## src/rtl/matrix_ew_pkg.sv

```systemverilog
// Shared types and helpers for the element-wise matrix unit.
package matrix_ew_pkg;

    typedef enum logic [1:0] {
        EW_ADD = 2'd0,
        EW_SUB = 2'd1,
        EW_MAX = 2'd2,
        EW_MIN = 2'd3
    } ew_mode_e;

    typedef enum logic {
        IDLE = 1'b0,
        RUN  = 1'b1
    } ew_state_e;

    // Row counter width; a single-row matrix still needs one bit.
    function automatic int ctr_width(input int n);
        return (n <= 1) ? 1 : $clog2(n);
    endfunction

endpackage

```

## src/rtl/matrix_ew_lane.sv

```systemverilog
// One combinational element lane: add/sub/max/min then output sizing.
// Saturation for narrow outputs is enabled by defining MATRIX_EW_SAT_EN.
module matrix_ew_lane
    import matrix_ew_pkg::*;
#(
    parameter int IN_W  = 8,
    parameter int OUT_W = 16
) (
    input  ew_mode_e         mode,
    input  logic [IN_W-1:0]  a,
    input  logic [IN_W-1:0]  b,
    output logic [OUT_W-1:0] result
);

    // Two guard bits hold both the add carry and the sub sign without overflow.
    localparam int RAW_W = IN_W + 2;
    localparam int EXT_W = (OUT_W > RAW_W) ? OUT_W : RAW_W;

    logic        [RAW_W-1:0] a_x;
    logic        [RAW_W-1:0] b_x;
    logic signed [RAW_W-1:0] raw;
    logic signed [EXT_W-1:0] ext;

    assign a_x = {2'b00, a};
    assign b_x = {2'b00, b};

    always_comb begin
        raw = '0;
        case (mode)
            EW_ADD:  raw = a_x + b_x;
            EW_SUB:  raw = a_x - b_x;
            EW_MAX:  raw = (a >= b) ? a_x : b_x;
            EW_MIN:  raw = (a <= b) ? a_x : b_x;
            default: raw = '0;
        endcase
    end

    // Non-sub results are non-negative, so sign extension equals zero extension.
    assign ext = EXT_W'(raw);

    if (OUT_W >= IN_W + 1) begin : g_fit
        assign result = ext[OUT_W-1:0];
    end else begin : g_narrow
`ifdef MATRIX_EW_SAT_EN
        localparam logic signed [EXT_W-1:0] UMAX = (EXT_W'(1) << OUT_W) - EXT_W'(1);
        localparam logic signed [EXT_W-1:0] SMAX = (EXT_W'(1) << (OUT_W - 1)) - EXT_W'(1);
        localparam logic signed [EXT_W-1:0] SMIN = -(EXT_W'(1) << (OUT_W - 1));

        always_comb begin
            result = ext[OUT_W-1:0];
            if (mode == EW_SUB) begin
                if (ext > SMAX) begin
                    result = SMAX[OUT_W-1:0];
                end else if (ext < SMIN) begin
                    result = SMIN[OUT_W-1:0];
                end
            end else if (ext > UMAX) begin
                result = UMAX[OUT_W-1:0];
            end
        end
`else
        assign result = ext[OUT_W-1:0];
`endif
    end

endmodule

```

## src/rtl/matrix_elementwise_unit.sv

```systemverilog
// Element-wise matrix add/sub/max/min, one row per clock behind start/busy/done.
// Optional output saturation: define MATRIX_EW_SAT_EN.
module matrix_elementwise_unit
    import matrix_ew_pkg::*;
#(
    parameter int ROWS  = 4,
    parameter int COLS  = 4,
    parameter int IN_W  = 8,
    parameter int OUT_W = 16
) (
    input  logic                                   clk,
    input  logic                                   rst,
    input  logic                                   start,
    input  logic [1:0]                             mode,
    input  logic [ROWS-1:0][COLS-1:0][IN_W-1:0]    a,
    input  logic [ROWS-1:0][COLS-1:0][IN_W-1:0]    b,
    output logic [ROWS-1:0][COLS-1:0][OUT_W-1:0]   c,
    output logic                                   busy,
    output logic                                   done
);

    localparam int             CW       = ctr_width(ROWS);
    localparam logic [CW-1:0]  LAST_ROW = CW'(ROWS - 1);

    ew_state_e                              state;
    logic [CW-1:0]                          row;
    ew_mode_e                               mode_q;
    logic [ROWS-1:0][COLS-1:0][IN_W-1:0]    a_q;
    logic [ROWS-1:0][COLS-1:0][IN_W-1:0]    b_q;
    logic [COLS-1:0][IN_W-1:0]              a_row;
    logic [COLS-1:0][IN_W-1:0]              b_row;
    logic [COLS-1:0][OUT_W-1:0]             lane_out;

    assign a_row = a_q[row];
    assign b_row = b_q[row];

    for (genvar j = 0; j < COLS; j++) begin : g_lane
        matrix_ew_lane #(
            .IN_W  (IN_W),
            .OUT_W (OUT_W)
        ) u_lane (
            .mode   (mode_q),
            .a      (a_row[j]),
            .b      (b_row[j]),
            .result (lane_out[j])
        );
    end

    always_ff @(posedge clk) begin
        if (rst) begin
            state  <= IDLE;
            row    <= '0;
            busy   <= 1'b0;
            done   <= 1'b0;
            mode_q <= EW_ADD;
            a_q    <= '0;
            b_q    <= '0;
            c      <= '0;
        end else begin
            done <= 1'b0;
            case (state)
                IDLE: begin
                    // Snapshot lets upstream reuse its buffers while we run.
                    if (start) begin
                        a_q    <= a;
                        b_q    <= b;
                        mode_q <= ew_mode_e'(mode);
                        row    <= '0;
                        busy   <= 1'b1;
                        state  <= RUN;
                    end
                end
                RUN: begin
                    c[row] <= lane_out;
                    if (row == LAST_ROW) begin
                        row   <= '0;
                        busy  <= 1'b0;
                        done  <= 1'b1;
                        state <= IDLE;
                    end else begin
                        row <= row + CW'(1);
                    end
                end
                default: state <= IDLE;
            endcase
        end
    end

endmodule

```

## config.mk

```make
export PLATFORM = ihp-sg13g2
export DESIGN_NAME = matrix_elementwise_unit
export DESIGN_NICKNAME = d
export VERILOG_FILES = /design/src/rtl/matrix_ew_pkg.sv /design/src/rtl/matrix_ew_lane.sv /design/src/rtl/matrix_elementwise_unit.sv
export SDC_FILE = /design/constraint.sdc
export NUM_CORES = 1
export LEC_CHECK = 0
export ABC_AREA = 1
export BUFFER_PORTS_ARGS = -buffer_cell sg13g2_buf_2
export CORE_UTILIZATION = 40
export DETAILED_ROUTE_END_ITERATION = 10
export PLACE_DENSITY_LB_ADDON = 0.1
export SLEW_MARGIN = 20
export SYNTH_ARGS = -nofsm -noshare
export SYNTH_HDL_FRONTEND = slang
export SYNTH_SLANG_ARGS = --single-unit
```

## constraint.sdc

```tcl
create_clock -name clk -period 2.4 [get_ports clk]
set_input_delay 0.24 -clock clk [delete_from_list [all_inputs] [get_ports clk]]
set_output_delay 0.24 -clock clk [all_outputs]
set_load 0.05 [all_outputs]
```

# --- Word-level counts from Yosys, hierarchy flattened ---
# Index checks and enable logic that the tools add are counted.
word_totals:
  out_inout_bits: 258
  register_bits: 519
  inputBits: 261
  elab_cells: 113
classes:
  mux: 29
  n_lt_le_gt_ge: 10
  addsub: 9
  reduce_logical: 5
  bitwise_logic: 1
  eq_ne: 6
ops:
  columns: ["cell", "n"]
  rows:
  - ["$bwmux W256", 1]
  - ["$pmux W10 S4", 4]
  - ["$bmux W32 S2", 2]
  - ["$demux W64 S2", 1]
  - ["$mux W32", 2]
  - ["$mux W64", 1]
  - ["$mux W8", 8]
  - ["$add A8 B8 Y9", 4]
  - ["$sub A8 B8 Y9", 4]
  - ["$ge A8 B8 Y1", 4]
  - ["$le A8 B8 Y1", 4]
  - ["$eq A2 B2 Y1 const B", 3]
  - ["$mux W1", 5]
  - ["$mux W2", 2]
  - ["$pmux W1 S2", 2]
  - ["$pmux W2 S2", 1]
  - ["$reduce_and A2 Y1", 2]
  - ["$lt A2 B3 Y1 const B", 1]
  - ["$add A2 B1 Y2 const B", 1]
  - ["$eq A2 B1 Y1 const B", 1]
  - ["$ge A2 B1 Y1 const B", 1]
  - ["$logic_not A2 Y1", 1]
  - ["$ne A2 B1 Y1 const B", 1]
  - ["$ne A2 B2 Y1 const B", 1]
  - ["3 further kinds", 3]

# --- Logic depth before layout (Yosys ltp) ---
# Gate-level depths: netlist (run 1).
logic_depth:
  ltp_word: 6
  mapped_depth: 32
  ltp_nobuf: 29

# --- Modules after synthesis ---
# From an unflattened synthesis (run 1), not the netlist that was laid out.
unflattened:
  hier_cells: 3698
  hier_area_um2: 52832.3
modules_own_cells:
  columns: ["module", "area_each_um2", "instances", "cells_each", "seq_area_each_um2"]
  rows:
  - ["matrix_elementwise_unit", 46003.5, 1, 2874, 25425.2]
  - ["matrix_ew_lane", 1707.2, 4, 206, 0.0]

# --- Worst setup path after synthesis (run 1) ---
# No wires, ideal clock.
synth_path:
  path_type: "reg2reg"
  start: "register row[0]"
  end: "register c[129] (netlist name)"
  path_stages_with_launch: 27
  required_time_ps: 2279
  path_slack_ps: 227
  t_arrival_ps: 2051
  period_less_slack_ps: 2173
  setup_time_ps: 121
  n_path_buf: 9
  path_cell_list: "dfrbpq_1 buf_16 nor2_2 buf_8 buf_16 buf_16 buf_16 buf_16 nand2_1 and3_1 buf_2 xor2_1 nor2_1 nand2_2 nand3_1 nand2_2 nand2_2 nand2_2 nand2_2 buf_8 nand3_1 nand2_2 nand2_2 nand3_1 buf_4 nor2_2 nor2_2"
synth_between:
  elab_chain_cells: 6
  elab_cells_between_ends: 17
  cone_classes: "add/sub (2); order compare (4); mux (10); reduce/logical (1)"
synth_lines:
  columns: ["item", "line", "source"]
  rows:
  - ["start, declared", "matrix_elementwise_unit.sv:26", "logic [CW-1:0] row;"]
  - ["start signal, assigned", "matrix_elementwise_unit.sv:81", "row <= row + CW'(1);"]
  - ["$bmux W32 S2, on equally long branches", "matrix_elementwise_unit.sv:34, matrix_elementwise_unit.sv:35", null]
  - ["$mux W32, on equally long branches", "matrix_elementwise_unit.sv:34, matrix_elementwise_unit.sv:35", null]
  - ["$le A8 B8 Y1 / $ge A8 B8 Y1 (equally long branches)", "matrix_ew_lane.sv:33, matrix_ew_lane.sv:32", null]
  - ["$mux W8, on equally long branches", "matrix_ew_lane.sv:33, matrix_ew_lane.sv:32", null]
  - ["$pmux W10 S4", "matrix_ew_lane.sv:29", "case (mode)"]
  - ["$bwmux W256 (*)", "matrix_elementwise_unit.sv:74", "c[row] <= lane_out;"]
  - ["end signal, assigned by index", "matrix_elementwise_unit.sv:74", null]
  - ["end, declared", "matrix_elementwise_unit.sv:17", "output logic [ROWS-1:0][COLS-1:0][OUT_W-1:0] c,"]
# Mark *: on every way between the ends. The rest lies on a longest branch, timed or not. The select of a mux whose other input is x is not followed.
# A chain may end at the register's enable or synchronous reset.

# --- Worst setup path after layout (run 1) ---
layout_path:
  start: "register row[0]"
  end: "register c[146] (netlist name)"
# Same word-level chain as after synthesis.

==> run summary, run 1 <==
setup repair after global routing missed its margin = yes
Power Internal = 15.3 mW
critical path launch point = row[0]$_SDFFE_PP0P_
Clk Latency, worst-skew pair = 0.29 ns
area of the core = 104000 um2
sequential area share after synthesis = 0.492
Ports = 519
vias per cell = 5.24
largest net degree at the start of global routing = 9
Slew Limit Fails = 0
power density over the cells = 351 nW/um2
reg-to-reg endpoint = c[146]$_SDFFE_PP0P_
tapcell count = 0
number of global-route vias before repair = 22800
Final WS setup = -0.110 ns
area delta synth->final = 32.5%
slew at the pin closest to its max-slew limit = 0.537 ns
number of buffers created by CTS = 62
Die ar. = 129000 um2
Crit path top cell by count = nand2_2
drt first pass iters = 5
Peak Freq = 398 MHz
final setup skew = 0.00574 ns
Starting Density = 0.404
Post-Syn Area per Cell = 14.7 um2
failing checks = negative setup slack
Synth top area share = 0.492
Critical-path top delay cell = dfrbpq_2
Yosys cell types = 36
total gr overflow = 0
CP endpoint = c[146]$_SDFFE_PP0P_
DR vias = 21600
Slew HR = 0.786
leakage power = 3340 nW
Post-Synthesis Cells = 2869
total of max-cap violations = 0
R2R Setup Slk = -0.11 ns
share of cells above drive strength 1 = 0.269
Layout Nets = 4380
CP Max Fanout = 8
total power = 19.6 mW
routed length per instance = 28.1 um
most common cell in the synthesized netlist = dfrbpq_1
Critical Path RT = 2.57 ns
fin crit share = 1.05
final worst path period need = 2.51 ns
initial antenna violation count = 0
first-pass GRT wire length = 165 mm
Synth warnings = 1
crit path DAT = 2.69 ns
post-route ant nets = 0
hpwl dp = 93.7 mm
CTS tree = built
CTS clk-pin slew, worst paths = 0.03 ns
DRC = 0
Fillers = 6109
H-tree levels = 3
final core utilization = 0.536
Worst R2R Path Depth = 27
Die W = 359 um
Worst Path Buf+Inv = 8
Sw Pwr = 4.29 mW
most frequent cells after synthesis = dfrbpq_1 (423), o21ai_1 (394), inv_1 (367)
CTS Sinks = 423
Sw Ratio = 0.220
final hold vios = 0
Primary FF master, synth = dfrbpq_1
peak supply drop = 11900 uV
Hold/Removal Path Class = in -> reg
leading area contributor after synthesis = dfrbpq_1
sequential power share = 0.524
I/O Buffers = 518
Die Y = 359 um
clock root buffer = buf_16
Diodes inserted = 0
RD Place Congestion = 0.585
worst r2r src = row[0]$_SDFFE_PP0P_
Row Count = 85
critical path capture point type = flop
total length of routed wires = 116 mm
Critical Path Max Stage Delay = 0.26 ns
Syn Std Cell Area = 42100 um2
Gate power share = 0.165
Seq cells post-synth = 423
Worst path top cell family by delay = simple AND/OR/NAND/NOR gates
setup violators final = 24
gr usage total = 0.111
clock tree buffer depth = 3
CP startpoint kind = flop
WS Path Type = reg -> reg
synth top area cells = dfrbpq_1 (49%), o21ai_1 (8.5%), a21oi_1 (7.5%)
part of the power in the clock network = 0.311
CP Depth = 27
status = finished with violations
max-fanout violation count = 0
Initial DRC Count = 954
## worst min path at each step
| stage | from | endpoint | slack [ns] | cells past startpoint |
|---|---|---|---|---|
| floorplan | a_q[121]$_SDFFE_PP0P_ | a_q[121]$_SDFFE_PP0P_ | 0.27 | 2 |
| global placement | a_q[113]$_SDFFE_PP0P_ | a_q[113]$_SDFFE_PP0P_ | 0.28 | 2 |
| detailed placement | a_q[17]$_SDFFE_PP0P_ | a_q[17]$_SDFFE_PP0P_ | 0.28 | 2 |
| CTS | b[70] | b_q[70]$_SDFFE_PP0P_ | 0.05 | 3 |
| global route | a[127] | a_q[127]$_SDFFE_PP0P_ | 0.05 | 3 |
| finish | b[63] | b_q[63]$_SDFFE_PP0P_ | 0.11 | 3 |
## power groups by stage
stage / clock network, mW / registers, mW / logic (mW)
after floorplan: 0 / 10.4 / 1.69
after global placement: 0 / 10.3 / 2.74
after detailed placement: 0 / 10.3 / 2.77
after CTS: 6.14 / 10.2 / 2.90
after global routing: 6.39 / 10.3 / 3.53
final: 6.09 / 10.2 / 3.22
## flip-flops by register name, summed over array words and instances (netlist names)
register	count
state	1
busy	1
a_q	128
c	160
mode_q	2
b_q	128
done	1
row	2
## stage by stage
stage	hold WS, ns	cell area (um2)	setup slack [ns]	instances	TNS, ns
6_report	0.112	55800	-0.110	4121	-1.25
5_1_grt	0.0522	55800	-0.241	4121	-16.13
4_1_cts	0.0461	53700	-0.00425	4039	-0.00425
3_5_place_dp	0.284	50000	-0.236	3900	-12.06
3_3_place_gp	0.279	50000	-0.146	3900	-4.19
2_1_floorplan	0.266	45200	0.227	3291	0
## worst min-delay path: cells and delay by family
| kind | cells | cell delay [ns] |
|---|---|---|
| buf+inv | 2 | 0.09 |
| compound gates | 1 | 0.05 |
## cells by family (layout without fill, tap and decap cells)
logic type / Yosys count / after routing / synth area share
AO/OA/AOI/OAI: 849 / 849 / 0.188
XOR/XNOR: 38 / 38 / 0.0131
buffers and inverters: 719 / 1549 / 0.134
flip-flops: 423 / 423 / 0.492
other: 1 / 423 / 0.000172
AND/OR/NAND/NOR: 839 / 839 / 0.172
## timing repair
item | 4_1_cts | 5_1_grt
gates cloned | 0 | 0
hold buffers | 0 | 0
pin swaps | 25 | 78
gates resized for setup | 37 | 245
setup buffers | 73 | 110
setup endpoints to repair | 137 | 160
## routing by layer
| layer | wire length [um] | vias to the layer above | track usage |
|---|---|---|---|
| Metal2 | 53700 | 9681 | 0.237 |
| Metal3 | 59700 | 336 | 0.209 |
| Metal4 | 2150 | 4 | 0.000980 |
| Metal5 | 42 | - | 0 |
| Metal1 | - | 11600 | - |
## placed cells by master (no fill, tap or decap), types with 22 or more instances in the layout
cell type / instances
nand2_1: 262
a21oi_2: 27
nand2b_1: 22
nand2_2: 171
buf_16: 78
a22oi_1: 94
tiehi: 423
nor2_2: 89
nand3_1: 72
dfrbpq_1: 421
inv_1: 365
a21oi_1: 326
o21ai_1: 394
xnor2_1: 25
nor2b_1: 34
buf_2: 580
buf_4: 34
nor2b_2: 23
buf_1: 428
buf_8: 40
nor2_1: 91
## final cells by class
class                   count  area, um2  share of cell area
multi-input cells        1726      16400               0.294
tie cells                 423       3070              0.0550
clock inverters             1       5.44           0.0000976
flip-flops and latches    423      20700               0.372
repair buffers           1095      10400               0.186
inverters                 388       2210              0.0396
clock buffers              65       2950              0.0529
(Power assumes the default switching activity.)
==> inputs of run 2 (changes only) <==
==> constraint.sdc (replaced) <==
create_clock -name clk -period 2.25 [get_ports clk]
set_input_delay 0.225 -clock clk [delete_from_list [all_inputs] [get_ports clk]]
set_output_delay 0.225 -clock clk [all_outputs]
set_load 0.05 [all_outputs]
==> run 2 against run 1 <==
Net effect:
- the flow still finishes with violations (negative setup slack)
- flip-flop and latch count unchanged
- critical path depth did not move
- combinational power grew 6.5%
- sequential power is 7% higher
- hold slack worse by 0.016 ns
- utilization up 0.25 points
- sequential share of layout area shrank 0.17 points
- final cell count is 2.7% higher
- global-route usage about the same
- total power is 6.5% higher
==> run summary, run 2 (synthesis results as in run 1) <==
Metal2 WL = 53.3 mm (-0.90%)
area delta synth->final = 33.1%
total length of routed wires = 115 mm (-0.55%)
Power Internal = 16.3 mW (+6.7%)
Sw Ratio = 0.218 (-0.00160)
area of the core = 104000 um2 (unchanged)
critical path capture point type = flop
DR vias = 22100 (+2.4%)
setup violators final = 147 (+510%)
Peak Freq = 397 MHz (-0.23%)
total power = 20.8 mW (+6.5%)
Slew HR = 0.861 (+0.0750)
Hold WS = 0.0956 ns (-0.0159 ns)
Slew Limit Fails = 0 (unchanged)
largest net degree at the start of global routing = 9 (unchanged)
initial antenna violation count = 0 (unchanged)
worst r2r src = row[1]$_SDFFE_PP0P_
Hold/Removal Path Class = in -> reg
final setup skew = 0.00798 ns (+0.00224 ns)
critical path launch point = row[1]$_SDFFE_PP0P_
Routed Metal4 length = 2.29 mm (+6.3%)
H-tree levels = 3 (unchanged)
reg-to-reg endpoint = c[129]$_SDFFE_PP0P_
Gate power share = 0.165 (about the same)
Final WS setup = -0.266 ns (-0.156 ns)
TNS Setup = -18.21 ns (-16.96 ns)
final core utilization = 0.538 (+0.00246)
Critical Path RT = 2.43 ns (-0.14 ns)
post-route ant nets = 0 (unchanged)
CTS clk-pin slew, worst paths = 0.03 ns (about the same)
slew at the pin closest to its max-slew limit = 0.349 ns (-0.188 ns)
most frequent cells in the layout = buf_2 (576), buf_1 (547), tiehi (423)
clock tree buffer depth = 3 (unchanged)
CTS tree = built
Die ar. = 129000 um2 (unchanged)
max-fanout violation count = 0 (unchanged)
Fillers = 6127 (+0.29%)
hold_sp = b[27]
number of buffers created by CTS = 62 (unchanged)
most common cell after layout, fill and taps aside = buf_2
first-pass GRT wire length = 166 mm (+0.30%)
total of max-cap violations = 0 (unchanged)
CTS Sinks = 423 (unchanged)
sequential power share = 0.524 (about the same)
total gr overflow = 0 (unchanged)
cts hold-fix bufs = 0 (unchanged)
WS Path Type = reg -> reg
setup repair after global routing missed its margin = yes
final hold vios = 0 (unchanged)
max FFs per register = 160 (unchanged)
Top Registers = c x160, a_q x128, b_q x128
routed length per instance = 27.2 um (-3.2%)
hpwl dp = 94.6 mm (+0.98%)
Layout Nets = 4492 (+2.6%)
Diodes inserted = 0 (unchanged)
tapcell count = 0 (unchanged)
DRC = 0 (unchanged)
number of global-route vias before repair = 23000 (+0.94%)
crit path DAT = 2.69 ns (about the same)
CP startpoint kind = flop
power density over the cells = 372 nW/um2 (+6.0%)
Sw Pwr = 4.54 mW (+5.7%)
fin crit share = 1.12 (+0.0723)
failing checks = negative setup slack
status = finished with violations
peak supply drop = 13700 uV (+16%)
Die W = 359 um (unchanged)
DP Cell Count = 4054 (+3.9%)
R2R Setup Slk = -0.27 ns (-0.16 ns)
share of cells above drive strength 1 = 0.245 (-0.0234)
Row Count = 85 (unchanged)
Worst R2R Path Depth = 27 (unchanged)
part of the power in the clock network = 0.311 (about the same)
DR WL Metal3 = 59.4 mm (-0.42%)
most flop-heavy register = c
Starting Density = 0.404 (unchanged)
leakage power = 3320 nW (-0.64%)
I/O Buffers = 518 (unchanged)
Non-Filler Instances = 4233 (+2.7%)
gr usage total = 0.112 (about the same)
CP Max Fanout = 6 (-2)
Clk Latency, worst-skew pair = 0.30 ns (about the same)
clock root buffer = buf_16
CP endpoint = c[129]$_SDFFE_PP0P_
Die Y = 359 um (unchanged)
final worst path period need = 2.52 ns (+0.00586 ns)
vias per cell = 5.23 (-0.29%)
Initial DRC Count = 947 (-0.73%)
drt first pass iters = 5 (unchanged)
Ports = 519 (unchanged)
RD Place Congestion = 0.582 (-0.50%)
run 2: worst min-delay path by stage:
stage                            endpoint  cells past startpoint
floorplan           a_q[121]$_SDFFE_PP0P_                      2
global placement    a_q[121]$_SDFFE_PP0P_                      2
detailed placement  a_q[121]$_SDFFE_PP0P_                      2
CTS                 b_q[102]$_SDFFE_PP0P_                      3
global route        b_q[102]$_SDFFE_PP0P_                      3
finish               b_q[27]$_SDFFE_PP0P_                      3
run 2: per-layer routing:
metal	part of all wire	global-route usage	vias up
Metal1	-	-	11800
Metal4	0.020	0.000163	2
Metal2	0.46	0.241	9933
Metal3	0.52	0.207	385
Metal5	0.000026	0	-
run 2: cell type report:
class	count	area [um2]	area share
Tie cell	423	3070	0.0548
Clock buffer	65	2950	0.0526
Clock inverter	1	5.44	0.0000971
Sequential cell	423	20700	0.370
Multi-Input combinational cell	1726	16200	0.289
Inverter	388	2190	0.0391
Timing Repair Buffer	1207	10900	0.194
run 2: power groups by stage:
stage / logic [mW] / registers [mW] / clock network (mW)
floorplan: 1.80 / 11.1 / 0
global placement: 3.09 / 11.0 / 0
detailed placement: 3.14 / 11.0 / 0
CTS: 3.27 / 10.9 / 6.52
global route: 3.77 / 10.9 / 6.79
finish: 3.43 / 10.9 / 6.47
run 2: through the flow:
step | area [um2] | worst slack (ns)
2_1_floorplan | 45200 | 0.0774
3_3_place_gp | 51500 | -0.231
3_5_place_dp | 51500 | -0.333
4_1_cts | 55300 | -0.250
5_1_grt | 56000 | -0.418
6_report | 56000 | -0.266
run 2: what timing repair did:
| action | 4_1_cts | 5_1_grt |
|---|---|---|
| setup buffers | 84 | 57 |
| setup endpoints to repair | 152 | 160 |
| resized for setup | 64 | 82 |
| pin swaps | 37 | 53 |
run 2: worst max-delay path: stages (launching register included):
cell	delay (ns)
dfrbpq_2	0.19
buf_8	0.09
inv_8	0.02
nor2_2	0.04
buf_8	0.09
buf_8	0.07
a22oi_1	0.08
nand3_1	0.26
buf_4	0.15
xor2_1	0.12
nand2_2	0.06
nand2_2	0.06
nand2_2	0.04
nand2_2	0.06
nand2_2	0.04
nand3_1	0.10
nand2_2	0.06
nand2_2	0.06
nand2_2	0.04
nand2_2	0.13
nand3_1	0.09
nand2_2	0.10
buf_1	0.11
nand2_2	0.03
nand3_1	0.09
buf_4	0.13
nor2_2	0.06
nor2_2	0.03
==> inputs of run 3 (changes only) <==
--- a/config.mk
+++ b/config.mk
@@ -5,7 +5,6 @@
 export SDC_FILE = /design/constraint.sdc
 export NUM_CORES = 1
 export LEC_CHECK = 0
-export ABC_AREA = 1
 export BUFFER_PORTS_ARGS = -buffer_cell sg13g2_buf_2
 export CORE_UTILIZATION = 40
 export DETAILED_ROUTE_END_ITERATION = 10
==> constraint.sdc (replaced) <==
create_clock -name clk -period 2.25 [get_ports clk]
set_input_delay 0.1125 -clock clk [delete_from_list [all_inputs] [get_ports clk]]
set_output_delay 0.1125 -clock clk [all_outputs]
set_load 0.05 [all_outputs]
==> run 3 against run 2 <==
Net effect:
- the flow still finishes with violations (negative setup slack)
- first-iteration DRC count grew 39%
- critical path depth is 12 lower
- utilization grew 2.8 points
- via count rose by 10%
- die area increased by 5.9%
- setup slack better by 0.12 ns
- combinational power down 2%
- sequential share of layout area fell by 4.0 points
- synthesized area increased by 6.5%
- flip-flop and latch count unchanged
- total power down 1.2%
- global-route usage is 0.56 points higher
==> run summary, run 3 <==
drt first pass iters = 4 (-1)
number of buffers created by CTS = 62 (unchanged)
CTS tree = built
share of cells above drive strength 1 = 0.222 (-0.0234)
Seq cells post-synth = 423 (unchanged)
CP Max Fanout = 8 (+2)
WS Path Type = reg -> reg
post-route ant nets = 0 (unchanged)
most flop-heavy register = c
vias per cell = 5.56 (+6.3%)
Hold WS = 0.0369 ns (-0.0587 ns)
Synth top area share = 0.462 (-0.0301)
clock tree buffer depth = 3 (unchanged)
power density over the cells = 327 nW/um2 (-12%)
total of max-cap violations = 0 (unchanged)
most common cell in the synthesized netlist = nand2_1
Hold/Removal Path Class = in -> reg
first-pass GRT wire length = 185 mm (+12%)
gr usage total = 0.117 (+0.00557)
max-fanout violation count = 0 (unchanged)
synth top area cells = dfrbpq_1 (46%), nand2_1 (11%), a21oi_1 (7.7%)
final hold vios = 0 (unchanged)
Final WS setup = -0.148 ns (+0.118 ns)
Layout Nets = 4649 (+3.5%)
total power = 20.6 mW (-1.2%)
setup violators final = 115 (-22%)
final worst path period need = 2.40 ns (-0.118 ns)
area occupied by registers = 20700 um2 (about the same)
slew at the pin closest to its max-slew limit = 0.495 ns (+0.146 ns)
final setup skew = 0.0128 ns (+0.00479 ns)
TNS Setup = -8.30 ns (+9.91 ns)
Non-Filler Instances = 4390 (+3.7%)
Die Y = 370 um (+2.9%)
Ports = 519 (unchanged)
sequential area share after synthesis = 0.462 (-0.0301)
Critical Path RT = 2.41 ns (-0.02 ns)
CTS clk-pin slew, worst paths = 0.02 ns (about the same)
most frequent cells after synthesis = nand2_1 (688), dfrbpq_1 (423), a21oi_1 (383)
total gr overflow = 0 (unchanged)
most frequent cells in the layout = nand2_1 (677), buf_2 (598), buf_1 (498)
most common cell after layout, fill and taps aside = nand2_1
pre-CTS setup slack = -0.327 ns (+0.00621 ns)
Die W = 370 um (+2.9%)
hpwl dp = 101 mm (+6.4%)
number of global-route vias before repair = 24900 (+8.2%)
Initial DRC Count = 1315 (+39%)
leakage power = 3450 nW (+4.0%)
largest net degree at the start of global routing = 9 (unchanged)
Slew HR = 0.803 (-0.0581)
Primary FF master, synth = dfrbpq_1
Row Count = 88 (+3.5%)
Clk Latency, worst-skew pair = 0.30 ns (about the same)
Fillers = 6083 (-0.72%)
Die ar. = 137000 um2 (+5.9%)
RD Place Congestion = 0.564 (-3.0%)
Diodes inserted = 0 (unchanged)
DR WL Metal3 = 58.8 mm (-1.1%)
I/O Buffers = 518 (unchanged)
Yosys cell types = 46 (+28%)
peak supply drop = 12200 uV (-11%)
routed length per instance = 29.0 um (+6.7%)
total length of routed wires = 127 mm (+11%)
Top Registers = c x160, a_q x128, b_q x128
Metal2 WL = 64.0 mm (+20%)
area of the core = 111000 um2 (+6.8%)
CP startpoint kind = flop
area delta synth->final = 40.3%
tapcell count = 0 (unchanged)
DR vias = 24400 (+10%)
initial antenna violation count = 0 (unchanged)
H-tree levels = 3 (unchanged)
Synth warnings = 1 (unchanged)
Post-Synthesis Cells = 2870 (+0.035%)
Peak Freq = 417 MHz (+4.9%)
Syn Std Cell Area = 44800 um2 (+6.5%)
setup repair after global routing missed its margin = yes
status = finished with violations
Post-Syn Area per Cell = 15.6 um2 (+6.5%)
crit path DAT = 2.56 ns (-0.13 ns)
max FFs per register = 160 (unchanged)
CTS Sinks = 423 (unchanged)
DP Cell Count = 3978 (-1.9%)
Routed Metal4 length = 4.35 mm (+90%)
Starting Density = 0.404 (-0.000920)
leading area contributor after synthesis = dfrbpq_1
fin crit share = 1.07 (-0.0525)
multi-input combinational cell area = 20500 um2 (+27%)
failing checks = negative setup slack
Slew Limit Fails = 0 (unchanged)
DRC = 0 (unchanged)
clock root buffer = buf_16
critical path capture point type = flop
run 3: cell count changes after synthesis, sizes merged, moves of 33 or more:
cell,previous run,this run
a21oi,353,426
a22oi,94,17
buf,331,404
inv,388,46
mux2,0,33
mux4,0,64
nand2,433,688
nor2,180,130
o21ai,394,201
run 3: cells by family after synthesis:
group / after synthesis / synth area share
AO/OA/AOI/OAI: 693 / 0.151
XOR/XNOR: 28 / 0.00906
other: 1 / 0.000162
AND/OR/NAND/NOR: 1172 / 0.215
flip-flops: 423 / 0.462
multiplexers: 97 / 0.0679
buffers and inverters: 456 / 0.0949
run 3: worst max-delay path: stages, from the launching register on:
cell and delay [ns]:
dfrbpq_2 0.24, buf_16 0.12, mux4_1 0.32, buf_2 0.12, buf_2 0.08, nand2_2 0.04, o21ai_1 0.07, a21o_1 0.14
a221oi_1 0.17, buf_2 0.14, nor4_2 0.05, nor4_2 0.22, mux2_1 0.16, nand4_1 0.14, buf_4 0.14, o21ai_1 0.09
run 3: routing by layer:
metal / vias to the layer above / track usage / share of wire
Metal1: 12600 / - / -
Metal2: 11200 / 0.274 / 0.50
Metal3: 600 / 0.197 / 0.46
Metal4: 9 / 0.00431 / 0.034
Metal5: - / 0 / 0.00075
run 3: area by class of cell:
class,instances,share of cell area
Multi-Input combinational cell,1990,0.326
Sequential cell,423,0.329
Clock buffer,65,0.0469
Inverter,46,0.00456
Timing Repair Buffer,1442,0.244
Clock inverter,1,0.0000865
Tie cell,423,0.0488
run 3: repair_timing:
| item | 4_1_cts | 5_1_grt |
|---|---|---|
| hold endpoints to repair | 245 | 1 |
| endpoints found under the setup margin | 156 | 160 |
| resized for setup | 95 | 141 |
| pin swaps | 95 | 123 |
| gates cloned | 0 | 0 |
| setup buffers | 76 | 42 |
| hold buffers | 246 | 1 |
run 3: per-stage QoR:
stage | cell area [um2] | utilization
final | 62900 | 0.566
after floorplan | 47900 | -
after global routing | 62900 | 0.566
after CTS | 61800 | 0.556
after global placement | 53600 | 0.483
after detailed placement | 53600 | 0.483
run 3: where the power goes:
group	switching (mW)	internal (mW)
Combinational	1.75	1.60
Clock	2.30	4.20
Sequential	0.124	10.6
Total	4.18	16.4
run 3: path summary, 6_finish.rpt:
path	start	to	slack, ns	cells after the start
worst max-delay path	row[0]$_SDFFE_PP0P_	c[230]$_SDFFE_PP0P_	-0.15	15
worst min-delay path	a[96]	a_q[96]$_SDFFE_PP0P_	0.04	3
worst min register to register	c[184]$_SDFFE_PP0P_	c[184]$_SDFFE_PP0P_	0.29	2
worst max register to register	row[0]$_SDFFE_PP0P_	c[230]$_SDFFE_PP0P_	-0.15	15
